==> src/rtl/blob_centroid.sv <==
`default_nettype none
// ============================================================================
//  Module   : blob_centroid
//  Purpose  : Per-frame centroid engine. Accumulates the pixel count and the
//             x/y coordinate sums of thresholded pixels over one VGA frame.
//             On the rising edge of vsync the totals are snapshotted and two
//             sequential restoring dividers (one quotient bit per cycle)
//             produce the mean column, mean row and blob size.
//  Revision : 1.0  initial release
// ----------------------------------------------------------------------------
//  Ports
//    clk_65mhz     in   1   pixel clock
//    reset         in   1   asynchronous, active-low reset
//    hcount        in  11   current pixel column
//    vcount        in  10   current line
//    vsync         in   1   active-high vertical sync
//    pixel_hit     in   1   threshold result for hcount/vcount
//    x_mean        out 11   centroid column, floor(sum_x/size)
//    y_mean        out 10   centroid row, floor(sum_y/size)
//    size          out 20   pixel count of the last completed frame
//    found         out  1   size >= MIN_SIZE for the last completed frame
//    result_valid  out  1   one-cycle pulse when the outputs update
//    busy          out  1   high while a division is in flight
// ============================================================================
module blob_centroid #(
  parameter int H_ACTIVE = 640,
  parameter int V_ACTIVE = 480,
  parameter int MIN_SIZE = 16
) (
  input  logic        clk_65mhz,
  input  logic        reset,
  input  logic [10:0] hcount,
  input  logic [9:0]  vcount,
  input  logic        vsync,
  input  logic        pixel_hit,
  output logic [10:0] x_mean,
  output logic [9:0]  y_mean,
  output logic [19:0] size,
  output logic        found,
  output logic        result_valid,
  output logic        busy
);

  localparam logic [10:0] c_h_active = H_ACTIVE[10:0];
  localparam logic [9:0]  c_v_active = V_ACTIVE[9:0];
  localparam logic [19:0] c_min_size = MIN_SIZE[19:0];
  localparam logic [19:0] c_n_max    = 20'hF_FFFF;
  localparam logic [4:0]  c_last_it  = 5'd31;

  typedef enum logic [1:0] {
    ACCUM = 2'd0,
    DIV   = 2'd1,
    DONE  = 2'd2
  } state_t;

  state_t      r_state;
  logic        r_vsync_d;

  // Running per-frame totals
  logic [19:0] r_acc_n;
  logic [31:0] r_acc_x;
  logic [31:0] r_acc_y;

  // Snapshot of the previous frame. The x/y snapshots double as the dividend
  // shift registers: the MSB is consumed each iteration and shifted out.
  logic [19:0] r_snap_n;
  logic [31:0] r_snap_x;
  logic [31:0] r_snap_y;

  // Divider partial remainders. The remainder is always below the divisor,
  // which fits in 20 bits, so 20 bits suffice.
  logic [19:0] r_rem_x;
  logic [19:0] r_rem_y;

  // Only the low quotient bits are ever reported; shifting 32 bits through
  // an 11/10-bit register leaves exactly quotient[10:0] / quotient[9:0].
  logic [10:0] r_quo_x;
  logic [9:0]  r_quo_y;
  logic [4:0]  r_iter;

  logic        w_hit;
  logic        w_vs_edge;
  logic        w_found;
  logic [20:0] w_diff_x;
  logic [20:0] w_diff_y;
  logic        w_qbit_x;
  logic        w_qbit_y;
  logic [19:0] w_rem_x_nxt;
  logic [19:0] w_rem_y_nxt;
  logic [10:0] w_quo_x_nxt;
  logic [9:0]  w_quo_y_nxt;

  assign w_hit     = pixel_hit && (hcount < c_h_active) && (vcount < c_v_active) && !vsync;
  assign w_vs_edge = vsync && !r_vsync_d;
  assign w_found   = (r_snap_n >= c_min_size);

  // ---------------------------------------------------------------------------
  // Restoring divider step. Trial value is {remainder, next dividend bit}.
  // Since remainder < divisor, trial < 2*divisor < 2^21, so a non-negative
  // difference never sets bit 20; bit 20 of the 21-bit difference is
  // therefore a clean borrow flag (set = trial < divisor = quotient bit 0).
  // ---------------------------------------------------------------------------
  assign w_diff_x    = {r_rem_x, r_snap_x[31]} - {1'b0, r_snap_n};
  assign w_qbit_x    = ~w_diff_x[20];
  assign w_rem_x_nxt = w_qbit_x ? w_diff_x[19:0] : {r_rem_x[18:0], r_snap_x[31]};
  assign w_quo_x_nxt = {r_quo_x[9:0], w_qbit_x};

  assign w_diff_y    = {r_rem_y, r_snap_y[31]} - {1'b0, r_snap_n};
  assign w_qbit_y    = ~w_diff_y[20];
  assign w_rem_y_nxt = w_qbit_y ? w_diff_y[19:0] : {r_rem_y[18:0], r_snap_y[31]};
  assign w_quo_y_nxt = {r_quo_y[8:0], w_qbit_y};

  // ---------------------------------------------------------------------------
  // Frame accumulators: run independently of the divider state. They clear
  // on the vsync edge; a hit in the edge cycle is never qualified because
  // vsync is already high, so nothing is lost by clearing to zero.
  // ---------------------------------------------------------------------------
  always_ff @(posedge clk_65mhz or negedge reset) begin
    if (!reset) begin
      r_vsync_d <= 1'b0;
      r_acc_n   <= '0;
      r_acc_x   <= '0;
      r_acc_y   <= '0;
    end else begin
      r_vsync_d <= vsync;
      if (w_vs_edge) begin
        r_acc_n <= '0;
        r_acc_x <= '0;
        r_acc_y <= '0;
      end else if (w_hit) begin
        if (r_acc_n != c_n_max) begin
          r_acc_n <= r_acc_n + 20'd1;
        end
        r_acc_x <= r_acc_x + {21'd0, hcount};
        r_acc_y <= r_acc_y + {22'd0, vcount};
      end
    end
  end

  // ---------------------------------------------------------------------------
  // Control FSM and divider datapath. A vsync edge in any state (including
  // mid-division) reloads the snapshot and restarts at iteration 0, which
  // silently drops the aborted frame's result.
  // Outputs are written on the edge that ends the final iteration so that
  // they are visible in the DONE cycle together with result_valid.
  // ---------------------------------------------------------------------------
  always_ff @(posedge clk_65mhz or negedge reset) begin
    if (!reset) begin
      r_state      <= ACCUM;
      r_snap_n     <= '0;
      r_snap_x     <= '0;
      r_snap_y     <= '0;
      r_rem_x      <= '0;
      r_rem_y      <= '0;
      r_quo_x      <= '0;
      r_quo_y      <= '0;
      r_iter       <= '0;
      x_mean       <= '0;
      y_mean       <= '0;
      size         <= '0;
      found        <= 1'b0;
      result_valid <= 1'b0;
      busy         <= 1'b0;
    end else begin
      result_valid <= 1'b0;
      if (w_vs_edge) begin
        r_snap_n <= r_acc_n;
        r_snap_x <= r_acc_x;
        r_snap_y <= r_acc_y;
        r_rem_x  <= '0;
        r_rem_y  <= '0;
        r_quo_x  <= '0;
        r_quo_y  <= '0;
        r_iter   <= '0;
        busy     <= 1'b1;
        r_state  <= DIV;
      end else begin
        case (r_state)
          ACCUM: begin
            busy <= 1'b0;
          end
          DIV: begin
            r_snap_x <= {r_snap_x[30:0], 1'b0};
            r_snap_y <= {r_snap_y[30:0], 1'b0};
            r_rem_x  <= w_rem_x_nxt;
            r_rem_y  <= w_rem_y_nxt;
            r_quo_x  <= w_quo_x_nxt;
            r_quo_y  <= w_quo_y_nxt;
            r_iter   <= r_iter + 5'd1;
            if (r_iter == c_last_it) begin
              r_state      <= DONE;
              result_valid <= 1'b1;
              size         <= r_snap_n;
              found        <= w_found;
              // A zero or too-small blob keeps the previous centroid; this
              // also discards the meaningless divide-by-zero quotient.
              if (w_found) begin
                x_mean <= w_quo_x_nxt;
                y_mean <= w_quo_y_nxt;
              end
            end
          end
          DONE: begin
            busy    <= 1'b0;
            r_state <= ACCUM;
          end
          default: begin
            busy    <= 1'b0;
            r_state <= ACCUM;
          end
        endcase
      end
    end
  end

endmodule
`default_nettype wire
==> config.mk <==
export PLATFORM = asap7
export DESIGN_NAME = blob_centroid
export DESIGN_NICKNAME = d
export VERILOG_FILES = /design/src/rtl/blob_centroid.sv
export SDC_FILE = /design/constraint.sdc
export NUM_CORES = 1
export LEC_CHECK = 0
export BUFFER_PORTS_ARGS = -buffer_cell BUFx2_ASAP7_75t_R
export CORE_ASPECT_RATIO = 1.75
export CORE_UTILIZATION = 55
export CORNER = WC
export CTS_CLUSTER_DIAMETER = 30
export DETAILED_ROUTE_END_ITERATION = 10
export PLACE_DENSITY = 0.78
export SETUP_SLACK_MARGIN = 40.0
export SYNTH_ARGS = -nofsm -noshare
export SYNTH_HDL_FRONTEND = slang
export SYNTH_SLANG_ARGS = --single-unit
==> constraint.sdc <==
# times in ps, capacitances in fF
create_clock -name clk_65mhz -period 750 [get_ports clk_65mhz]
set_input_delay 112.5 -clock clk_65mhz [delete_from_list [all_inputs] [get_ports clk_65mhz]]
set_output_delay 112.5 -clock clk_65mhz [all_outputs]
set_load 1 [all_outputs]
==> results of run 1 <==
==> layer usage <==
| layer | GRT usage (%) | vias up | part of all wire (%) |
|---|---|---|---|
| M7 | 0 | - | 0 |
| M6 | 0 | 0 | 0 |
| M5 | 1.93 | 0 | 2.1 |
| M4 | 0.977 | 78 | 7.2 |
| M3 | 28.1 | 938 | 61 |
| M2 | 21.7 | 10050 | 30 |
| M1 | - | 6418 | - |
==> worst paths after layout <==
kind | from | to | slack (ps) | cells past startpoint
worst min register to register | y_mean[5] | y_mean[5] | 83 | 1
worst min-delay path | reset | size[14] | 7 | 1
worst max register to register | r_acc_y[0] | r_acc_y[30] | 46 | 12
max in group asynchronous | reset | r_acc_y[18] | 524 | 2
worst max-delay path | r_acc_y[0] | r_acc_y[30] | 46 | 12
min in group clk_65mhz | vcount[1] | r_acc_y[1] | 40 | 3
==> area by class of cell <==
class	count	area (µm²)	share of cell area (%)
inverter	176	7.74	2.74
clock buffer	25	6.27	2.22
sequential	279	106	37.4
clock inverter	3	0.292	0.103
tie	279	12.2	4.32
timing repair buffer	138	10.9	3.84
multi-input combinational	1202	133	47.2
tap	210	6.12	2.17
==> through the flow <==
| step | hold slack [ps] | instances |
|---|---|---|
| after floorplan | 80.9 | 2067 |
| after global placement | 84.0 | 2270 |
| after detailed placement | 84.0 | 2270 |
| after CTS | 5.87 | 2299 |
| after global routing | 4.88 | 2312 |
| final | 7.43 | 2312 |
==> sequential cells by signal, summed over array words and instances (netlist names), 11 cells and up <==
register,cells
r_snap_n,20
r_snap_y,32
r_rem_x,20
r_snap_x,32
r_acc_n,20
r_acc_x,32
r_rem_y,20
r_acc_y,32
x_mean,11
size,20
==> kinds of logic (layout without fill, tap and decap cells) <==
| group | count (synthesis) | in the layout | share of synthesized area, % |
|---|---|---|---|
| flops | 279 | 279 | 41.2 |
| xor+xnor | 135 | 137 | 8.50 |
| buf+inv | 309 | 342 | 6.83 |
| compound gates | 464 | 464 | 21.3 |
| other cells | 1 | 279 | 0.0171 |
| simple gates | 559 | 559 | 19.8 |
| fa+ha+maj | 42 | 42 | 2.26 |
==> synthesized netlist by cell type (all sizes together) <==
library cell and n:
AO22 10, OA31 3, OA211 57, AOI221 1
DFFASRHQN 279, AO211 1, OAI22 31, OR4 18
XNOR2 100, AOI211 12, OA21 73, OAI21 87
AO21 92, INV 176, OR5 12, NAND2 146
XOR2 35, AOI21 33, OR2 22, AOI22 5
AND4 19, BUF 133, NAND3 6, MAJ 38
AO32 4, FA 4, NOR3 5, OA22 1
AO31 3, AND2 112, AND3 123, OR3 66
AO221 51, NOR2 28, AND5 2, TIEHI 1
==> power groups by stage <==
stage | combinational, mW | clock (mW) | sequential (mW)
after global routing | 0.625 | 0.269 | 0.362
final | 0.602 | 0.257 | 0.359
after global placement | 0.573 | 0 | 0.362
after CTS | 0.583 | 0.260 | 0.358
after detailed placement | 0.581 | 0 | 0.363
after floorplan | 0.533 | 0 | 0.347
==> what timing repair did <==
| item | CTS | global route |
|---|---|---|
| endpoints found under the setup margin | 6 | 24 |
| resized for setup | 1 | 2 |
| setup buffers | 1 | 11 |
| gates cloned | 0 | 2 |
| pin swaps | 1 | 10 |
==> worst reg2reg max path: stages, from the launching register on <==
cell and delay, ps:
DFFASRHQNx1 97, INVx1 30, AND2x2 39, FAx1 36
MAJx2 53, MAJx2 46, MAJx2 45, MAJx2 47
OA22x2 52, OR3x1 61, OR4x1 76, XOR2x2 56
AND2x2 28
==> reports/results.txt, run 1 <==
Post-layout util: 61.4%
Nets: 2121
Final Max Tran Viols: 0
CTS Buf Count: 16
Via count of the first global-routing pass: 16.3k
Filler cells: 2414
TritonCTS clock tree: done
Fin crit period: 704 ps
Outcome: finished clean
Lkg Pwr: 2930 nW
Later-pin clock latency in the skew report: 123 ps
Post-route cell area: 283 µm²
Ranking of synthesized cells by area: DFFASRHQNx1 (41%), XNOR2x2 (5.6%), NAND2x1 (5.0%), AND3x1 (4.1%), OAI21x1 (4.0%)
Req. time, crit path: 835 ps
Post-DR wirelength/cell: 2.27 µm
Post-Route Skew: 12.6 ps
DR WL M4: 379 µm
Layout area overhead: 10.3%
Crit end category: register
Total track usage: 11.1%
CTS Hold Buffers Added: 0
Combinational share of power: 49.4%
Overflow after GRT: 0
Dpl cell area: 275 µm²
Total power draw: 1.22 mW
Yosys warns: 1
H-tree depth: 1
Final Hold Viols: 0
Drt pass-1 iters: 4
DR DRC count: 0
Period Utilization, post-route: 93.9%
Internal power: 0.758 mW
Crit path kind: reg -> reg
Largest stage delay, worst path: 97 ps
Slowest-stage cell, CP: DFFASRHQNx1
Final worst slack: 45.6 ps
CP Data Arrival Time: 789 ps
FF+latch count, synth: 279
Final setup viols: 0
Critical path launch point type: register
Pre-CTS WS: 14.8 ps
Port buffer count: 68
Via Count: 17.5k
NetSw: 0.457 mW
M3 routed wirelength: 3.19 mm
Die W: 18.3 µm
Clk sinks: 279
Min-delay worst type: in -> async
Clock network fraction of total power: 21.1%
VDD IR max: 0.00339 V
Initial drt markers: 466
Synthesized area per cell: 0.143 µm²
PD cells: 4310 nW/µm²
Sw frac: 37.5%
RSZ-0062 raised after global routing: yes
CP delay by family, top: adder cells
Routed wire length: 5.24 mm
Sequential power share: 29.5%
Row count: 105
CP Buf/Inv Count: 1
CP most frequent cell: MAJx2
Num ports: 69
Synth unique cells: 47
Clock root cell: BUFx8
Max_cap viols: 0
Yosys top cell area share: 41.2%
CTS clock-pin slew for the worst setup and hold paths: 26 ps
Largest net degree at the start of global routing: 83
Seq/Total Area, Yosys: 41.2%
Cell Area, Synth: 256 µm²
CTS Buffer Depth: 3
Worst rel slew slack: 16.1%
Mapped Cells: 1789
Vias/cell: 7.56
Initial Util: 55.7%
Largest area contributor in the synthesized netlist: DFFASRHQNx1
Worst-Margin Slew: 268 ps
Dpl hpwl: 3.76 mm
Fmax: 1420 MHz
Fin Setup TNS: 0 ps
Critical path, cell by cell: INVx1, AND2x2, FAx1, MAJx2, MAJx2, MAJx2, MAJx2, OA22x2, OR3x1, OR4x1, XOR2x2, AND2x2
Ratio of cells with drive above 1 in the final layout: 29.1%
Routability congestion estimate: 0.599
Max FO, Critical Path: 4
Core footprint: 461 µm²
Antenna Nets Post-Route: 0
Diode count: 0
First-pass GRT wire length: 8.25 mm
Commonest cells after routing, fill and taps aside: DFFASRHQNx1 (279), TIEHIx1 (279), INVx1 (173)
Die Ht: 30.6 µm
WL M2: 1.56 mm
Total die area: 560 µm²
Power figures use the tool's default switching activity.
==> run 2, diff against run 1 <==
--- a/config.mk
+++ b/config.mk
@@ -9,10 +9,11 @@
 export CORE_ASPECT_RATIO = 1.75
 export CORE_UTILIZATION = 55
 export CORNER = WC
+export CTS_BUF_LIST = BUFx16f_ASAP7_75t_R
 export CTS_CLUSTER_DIAMETER = 30
 export DETAILED_ROUTE_END_ITERATION = 10
 export PLACE_DENSITY = 0.78
-export SETUP_SLACK_MARGIN = 40.0
+export SETUP_SLACK_MARGIN = 30.0
 export SYNTH_ARGS = -nofsm -noshare
 export SYNTH_HDL_FRONTEND = slang
 export SYNTH_SLANG_ARGS = --single-unit
==> reports/results.txt, run 2 (synthesis gave the netlist of run 1 again) <==
Outcome: finished clean
Post-route cell area: 282 µm² (-0.34%)
Total track usage: 11.1% (about the same)
Crit end category: register
Final Hold Viols: 0 (unchanged)
Initial Util: 55.7% (unchanged)
CTS Buffer Depth: 3 (unchanged)
Clk sinks: 279 (unchanged)
Period Utilization, post-route: 94.0% (about the same)
Antenna Nets Post-Route: 0 (unchanged)
Critical path launch point type: register
RSZ-0062 raised after global routing: no
Worst rel slew slack: 15.4% (-0.71 points)
Fmax: 1420 MHz (about the same)
Fin Setup TNS: 0 ps (unchanged)
Die W: 18.3 µm (unchanged)
Overflow after GRT: 0 (unchanged)
Req. time, crit path: 813 ps (-22 ps)
Via count of the first global-routing pass: 16.3k (-0.20%)
Post-Route Skew: 10.5 ps (-2.11 ps)
Fin crit period: 705 ps (+0.385 ps)
VDD IR max: 0.00396 V (+17%)
DR WL M4: 360 µm (-5.0%)
M3 routed wirelength: 3.17 mm (-0.63%)
Routed wire length: 5.22 mm (-0.36%)
CTS Buf Count: 16 (unchanged)
Nets: 2115 (-0.28%)
CP Buf/Inv Count: 1 (unchanged)
Ratio of cells with drive above 1 in the final layout: 28.9% (-0.25 points)
Final Max Tran Viols: 0 (unchanged)
Largest net degree at the start of global routing: 83 (unchanged)
Routability congestion estimate: 0.599 (unchanged)
Post-DR wirelength/cell: 2.26 µm (-0.10%)
Num ports: 69 (unchanged)
Largest stage delay, worst path: 96 ps (about the same)
PD cells: 4270 nW/µm² (-0.94%)
Vias/cell: 7.57 (+0.16%)
Critical path, cell by cell: INVx1, AND2x2, FAx1, MAJx2, MAJx2, MAJx2, MAJx2, OA22x2, OR3x1, OR4x1, XOR2x2, AND2x2
Lkg Pwr: 2920 nW (-0.55%)
Min-delay worst type: in -> async
Crit path kind: reg -> reg
Post-layout util: 61.2% (-0.21 points)
Drt pass-1 iters: 5 (+1)
Critical R2R Launch: r_acc_y[0]
First-pass GRT wire length: 8.25 mm (about the same)
CP delay by family, top: adder cells
Clock root cell: BUFx16f
Dpl hpwl: 3.76 mm (unchanged)
Core footprint: 461 µm² (unchanged)
Worst-Margin Slew: 271 ps (+2.26 ps)
Total die area: 560 µm² (unchanged)
Port buffer count: 68 (unchanged)
Commonest cells after routing, fill and taps aside: DFFASRHQNx1 (279), TIEHIx1 (279), INVx1 (175)
Hold_ws: 31.8 ps (+24.3 ps)
TritonCTS clock tree: done
Row count: 105 (unchanged)
CTS clock-pin slew for the worst setup and hold paths: 24 ps (-2 ps)
Max_cap viols: 0 (unchanged)
WL M2: 1.57 mm (+0.96%)
Slowest-stage cell, CP: DFFASRHQNx1
CP Launch Point: r_acc_y[0]
Diode count: 0 (unchanged)
Max FO, Critical Path: 4 (unchanged)
Initial drt markers: 494 (+6.0%)
Final setup viols: 0 (unchanged)
H-tree depth: 1 (unchanged)
CP Data Arrival Time: 767 ps (-22 ps)
CP most frequent cell: MAJx2
Layout area overhead: 9.88%
DR DRC count: 0 (unchanged)
Via Count: 17.5k (-0.10%)
Filler cells: 2419 (+0.21%)
Die Ht: 30.6 µm (unchanged)
Later-pin clock latency in the skew report: 99 ps (-25 ps)
Dpl cell area: 275 µm² (unchanged)
-- run 2: final timing paths --
check,to,slack [ps],depth (start not counted)
max,r_acc_y[30],45,12
min,size[14],32,1
max reg2reg,r_acc_y[30],45,12
min reg2reg,y_mean[5],83,1
max in group asynchronous,r_acc_y[18],500,2
min in group clk_65mhz,r_acc_y[1],66,3
-- run 2: repair_timing --
| action | CTS | global route |
|---|---|---|
| hold buffers | 0 | 0 |
| gates cloned | 0 | 1 |
| pin swaps | 1 | 8 |
| setup buffers | 1 | 6 |
| resized for setup | 0 | 1 |
| endpoints found under the setup margin | 1 | 10 |
-- run 2: per-stage QoR --
stage                     total power, mW  instances  worst slack, ps
after floorplan                     0.880       2067             41.8
after global placement              0.936       2270             15.4
after detailed placement            0.944       2270             14.8
after CTS                            1.19       2299             31.0
after global routing                 1.24       2306             30.6
final                                1.20       2306             45.2
-- run 2: routing by layer --
layer  share of wire (%)  global-route usage [%]
M2                    30                    21.7
M3                    61                    28.0
M4                   6.9                   0.998
M5                   2.2                    2.03
M6                     0                       0
M7                     0                       0
-- run 2: power breakdown --
part	total, mW	switching, mW	internal [mW]
Sequential	0.358	0.0558	0.302
Combinational	0.595	0.278	0.315
Clock	0.249	0.123	0.126
Total	1.20	0.456	0.744
-- run 2: final cells by class --
class	instances	area, µm²	share of cell area (%)
Inverter	176	7.74	2.75
Timing Repair Buffer	133	10.5	3.71
Multi-Input combinational cell	1201	133	47.3
Tap cell	210	6.12	2.17
Clock inverter	11	0.729	0.259
Sequential cell	279	106	37.5
Clock buffer	17	5.45	1.94
Tie cell	279	12.2	4.33
==> run 3, diff against run 2 <==
--- a/config.mk
+++ b/config.mk
@@ -13,6 +13,7 @@
 export CTS_CLUSTER_DIAMETER = 30
 export DETAILED_ROUTE_END_ITERATION = 10
 export PLACE_DENSITY = 0.78
+export RECOVER_POWER = 50
 export SETUP_SLACK_MARGIN = 30.0
 export SYNTH_ARGS = -nofsm -noshare
 export SYNTH_HDL_FRONTEND = slang
==> reports/results.txt, run 3 (synthesis gave the netlist of run 1 again) <==
Min-delay worst type: in -> reg
Via count of the first global-routing pass: 16.3k (unchanged)
Initial Util: 55.7% (unchanged)
Antenna Nets Post-Route: 0 (unchanged)
DR DRC count: 0 (unchanged)
Vias/cell: 7.59 (+0.15%)
Slowest-stage cell, CP: DFFASRHQNx1
DR WL M4: 360 µm (unchanged)
Clock network fraction of total power: 20.7% (about the same)
Diode count: 0 (unchanged)
Failing checks: slew limit
Post-route cell area: 281 µm² (-0.10%)
CTS Hold Buffers Added: 0 (unchanged)
CTS Buf Count: 16 (unchanged)
Total die area: 560 µm² (unchanged)
Die W: 18.3 µm (unchanged)
Clock root cell: BUFx16f
Sw frac: 38.0% (about the same)
Fin crit period: 706 ps (+0.841 ps)
Commonest cells after routing, fill and taps aside: DFFASRHQNx1 (279), TIEHIx1 (279), INVx1 (176)
CP most frequent cell: MAJx2
Total power draw: 1.20 mW (about the same)
Sequential power share: 29.8% (about the same)
Lkg Pwr: 2910 nW (-0.26%)
Critical path, cell by cell: INVx1, AND2x2, FAx1, MAJx2, MAJx2, MAJx2, MAJx2, OA22x2, OR3x1, OR4x1, XOR2x2, AND2x2
CTS Buffer Depth: 3 (unchanged)
Largest net degree at the start of global routing: 83 (unchanged)
Critical path launch point type: register
Later-pin clock latency in the skew report: 99 ps (about the same)
Drt pass-1 iters: 4 (-1)
Fin Setup TNS: 0 ps (unchanged)
Die Ht: 30.6 µm (unchanged)
Max FO, Critical Path: 4 (unchanged)
VDD IR max: 0.00396 V (about the same)
Internal power: 0.743 mW (about the same)
H-tree depth: 1 (unchanged)
First-pass GRT wire length: 8.25 mm (unchanged)
Worst rel slew slack: -69.9% (-85 points)
Final Hold Viols: 0 (unchanged)
Clk sinks: 279 (unchanged)
Layout area overhead: 9.77%
Period Utilization, post-route: 94.1% (+0.11 points)
Row count: 105 (unchanged)
Port buffer count: 68 (unchanged)
Crit end category: register
Combinational share of power: 49.5% (about the same)
Total track usage: 11.1% (unchanged)
Initial drt markers: 494 (unchanged)
Fmax: 1420 MHz (-0.12%)
Crit path kind: reg -> reg
Post-layout util: 61.1% (-0.063 points)
Req. time, crit path: 812 ps (about the same)
M3 routed wirelength: 3.17 mm (about the same)
Ratio of cells with drive above 1 in the final layout: 28.8% (-0.048 points)
Final Max Tran Viols: 318 (+318)
Outcome: complete, but fails checks
Routability congestion estimate: 0.599 (unchanged)
CP delay by family, top: adder cells
Dpl cell area: 275 µm² (unchanged)
Dpl hpwl: 3.76 mm (unchanged)
Core footprint: 461 µm² (unchanged)
Post-DR wirelength/cell: 2.26 µm (unchanged)
PD cells: 4270 nW/µm² (+0.10%)
Routed wire length: 5.22 mm (unchanged)
CTS clock-pin slew for the worst setup and hold paths: 24 ps (about the same)
TritonCTS clock tree: done
Max_cap viols: 0 (unchanged)
Largest stage delay, worst path: 96 ps (about the same)
Via Count: 17.5k (+0.15%)
WL M2: 1.57 mm (-0.13%)
RSZ-0062 raised after global routing: no
Post-Route Skew: 10.5 ps (-0.0270 ps)
NetSw: 0.457 mW (about the same)
Num ports: 69 (unchanged)
CP Buf/Inv Count: 1 (unchanged)
Overflow after GRT: 0 (unchanged)
Max layer used: M5
Worst-Margin Slew: 544 ps (+273 ps)
CP Data Arrival Time: 767 ps (about the same)
Nets: 2115 (unchanged)
Final setup viols: 0 (unchanged)
-- run 3: changes by cell type in the layout (fill, tap and decap cells not counted) --
cell	change
BUFx3	-1
BUFx2	+5
BUFx8	-1
BUFx6f	-1
BUFx5	-2
INVx1	+1
INVx2	-1
-- run 3: power groups by stage --
stage | registers [mW] | clock network [mW] | logic, mW
after floorplan | 0.347 | 0 | 0.533
final | 0.359 | 0.249 | 0.595
after detailed placement | 0.363 | 0 | 0.581
after global routing | 0.362 | 0.260 | 0.618
after global placement | 0.362 | 0 | 0.573
after CTS | 0.358 | 0.251 | 0.582
-- run 3: per-stage QoR --
stage | hold WS, ps | cells | setup WS [ps]
after detailed placement | 84.0 | 2270 | 14.8
after global routing | 63.1 | 2306 | 29.2
after floorplan | 80.9 | 2067 | 41.8
after CTS | 29.3 | 2299 | 31.0
after global placement | 84.0 | 2270 | 15.4
final | 65.9 | 2306 | 44.4
-- run 3: layer usage --
layer	vias up	GRT usage [%]
M7	-	0
M6	0	0
M5	0	2.03
M4	87	0.998
M3	960	28.0
M2	10040	21.7
M1	6406	-
-- run 3: layout make-up --
type | instances | area [µm²]
Fill cell | 2423 | 179
Multi-Input combinational cell | 1201 | 133
Sequential cell | 279 | 106
Tie cell | 279 | 12.2
Timing Repair Buffer | 133 | 10.2
Inverter | 176 | 7.73
Tap cell | 210 | 6.12
Clock buffer | 17 | 5.45
Clock inverter | 11 | 0.729
-- run 3: path summary, 6_finish.rpt --
path	startpoint	endpoint	slack (ps)	cells after the start
max	r_acc_y[0]	r_acc_y[30]	44	12
min	vcount[1]	r_acc_y[1]	66	3
max reg2reg	r_acc_y[0]	r_acc_y[30]	44	12
min reg2reg	y_mean[5]	y_mean[5]	83	1
max in group asynchronous	reset	r_snap_n[0]	214	2
min in group asynchronous	reset	size[14]	117	1
-- run 3: worst reg2reg max path, stage by stage (launching register included) --
cell and delay (ps):
DFFASRHQNx1 96, INVx1 29, AND2x2 37, FAx1 36, MAJx2 53, MAJx2 47
MAJx2 46, MAJx2 50, OA22x2 53, OR3x1 61, OR4x1 76, XOR2x2 56
AND2x2 28
-- run 3: what timing repair did --
action	4_1_cts	5_1_grt
pin swaps	1	8
setup buffers	1	6
gates resized for setup	0	1
setup endpoints to repair	1	10
cloned	0	1
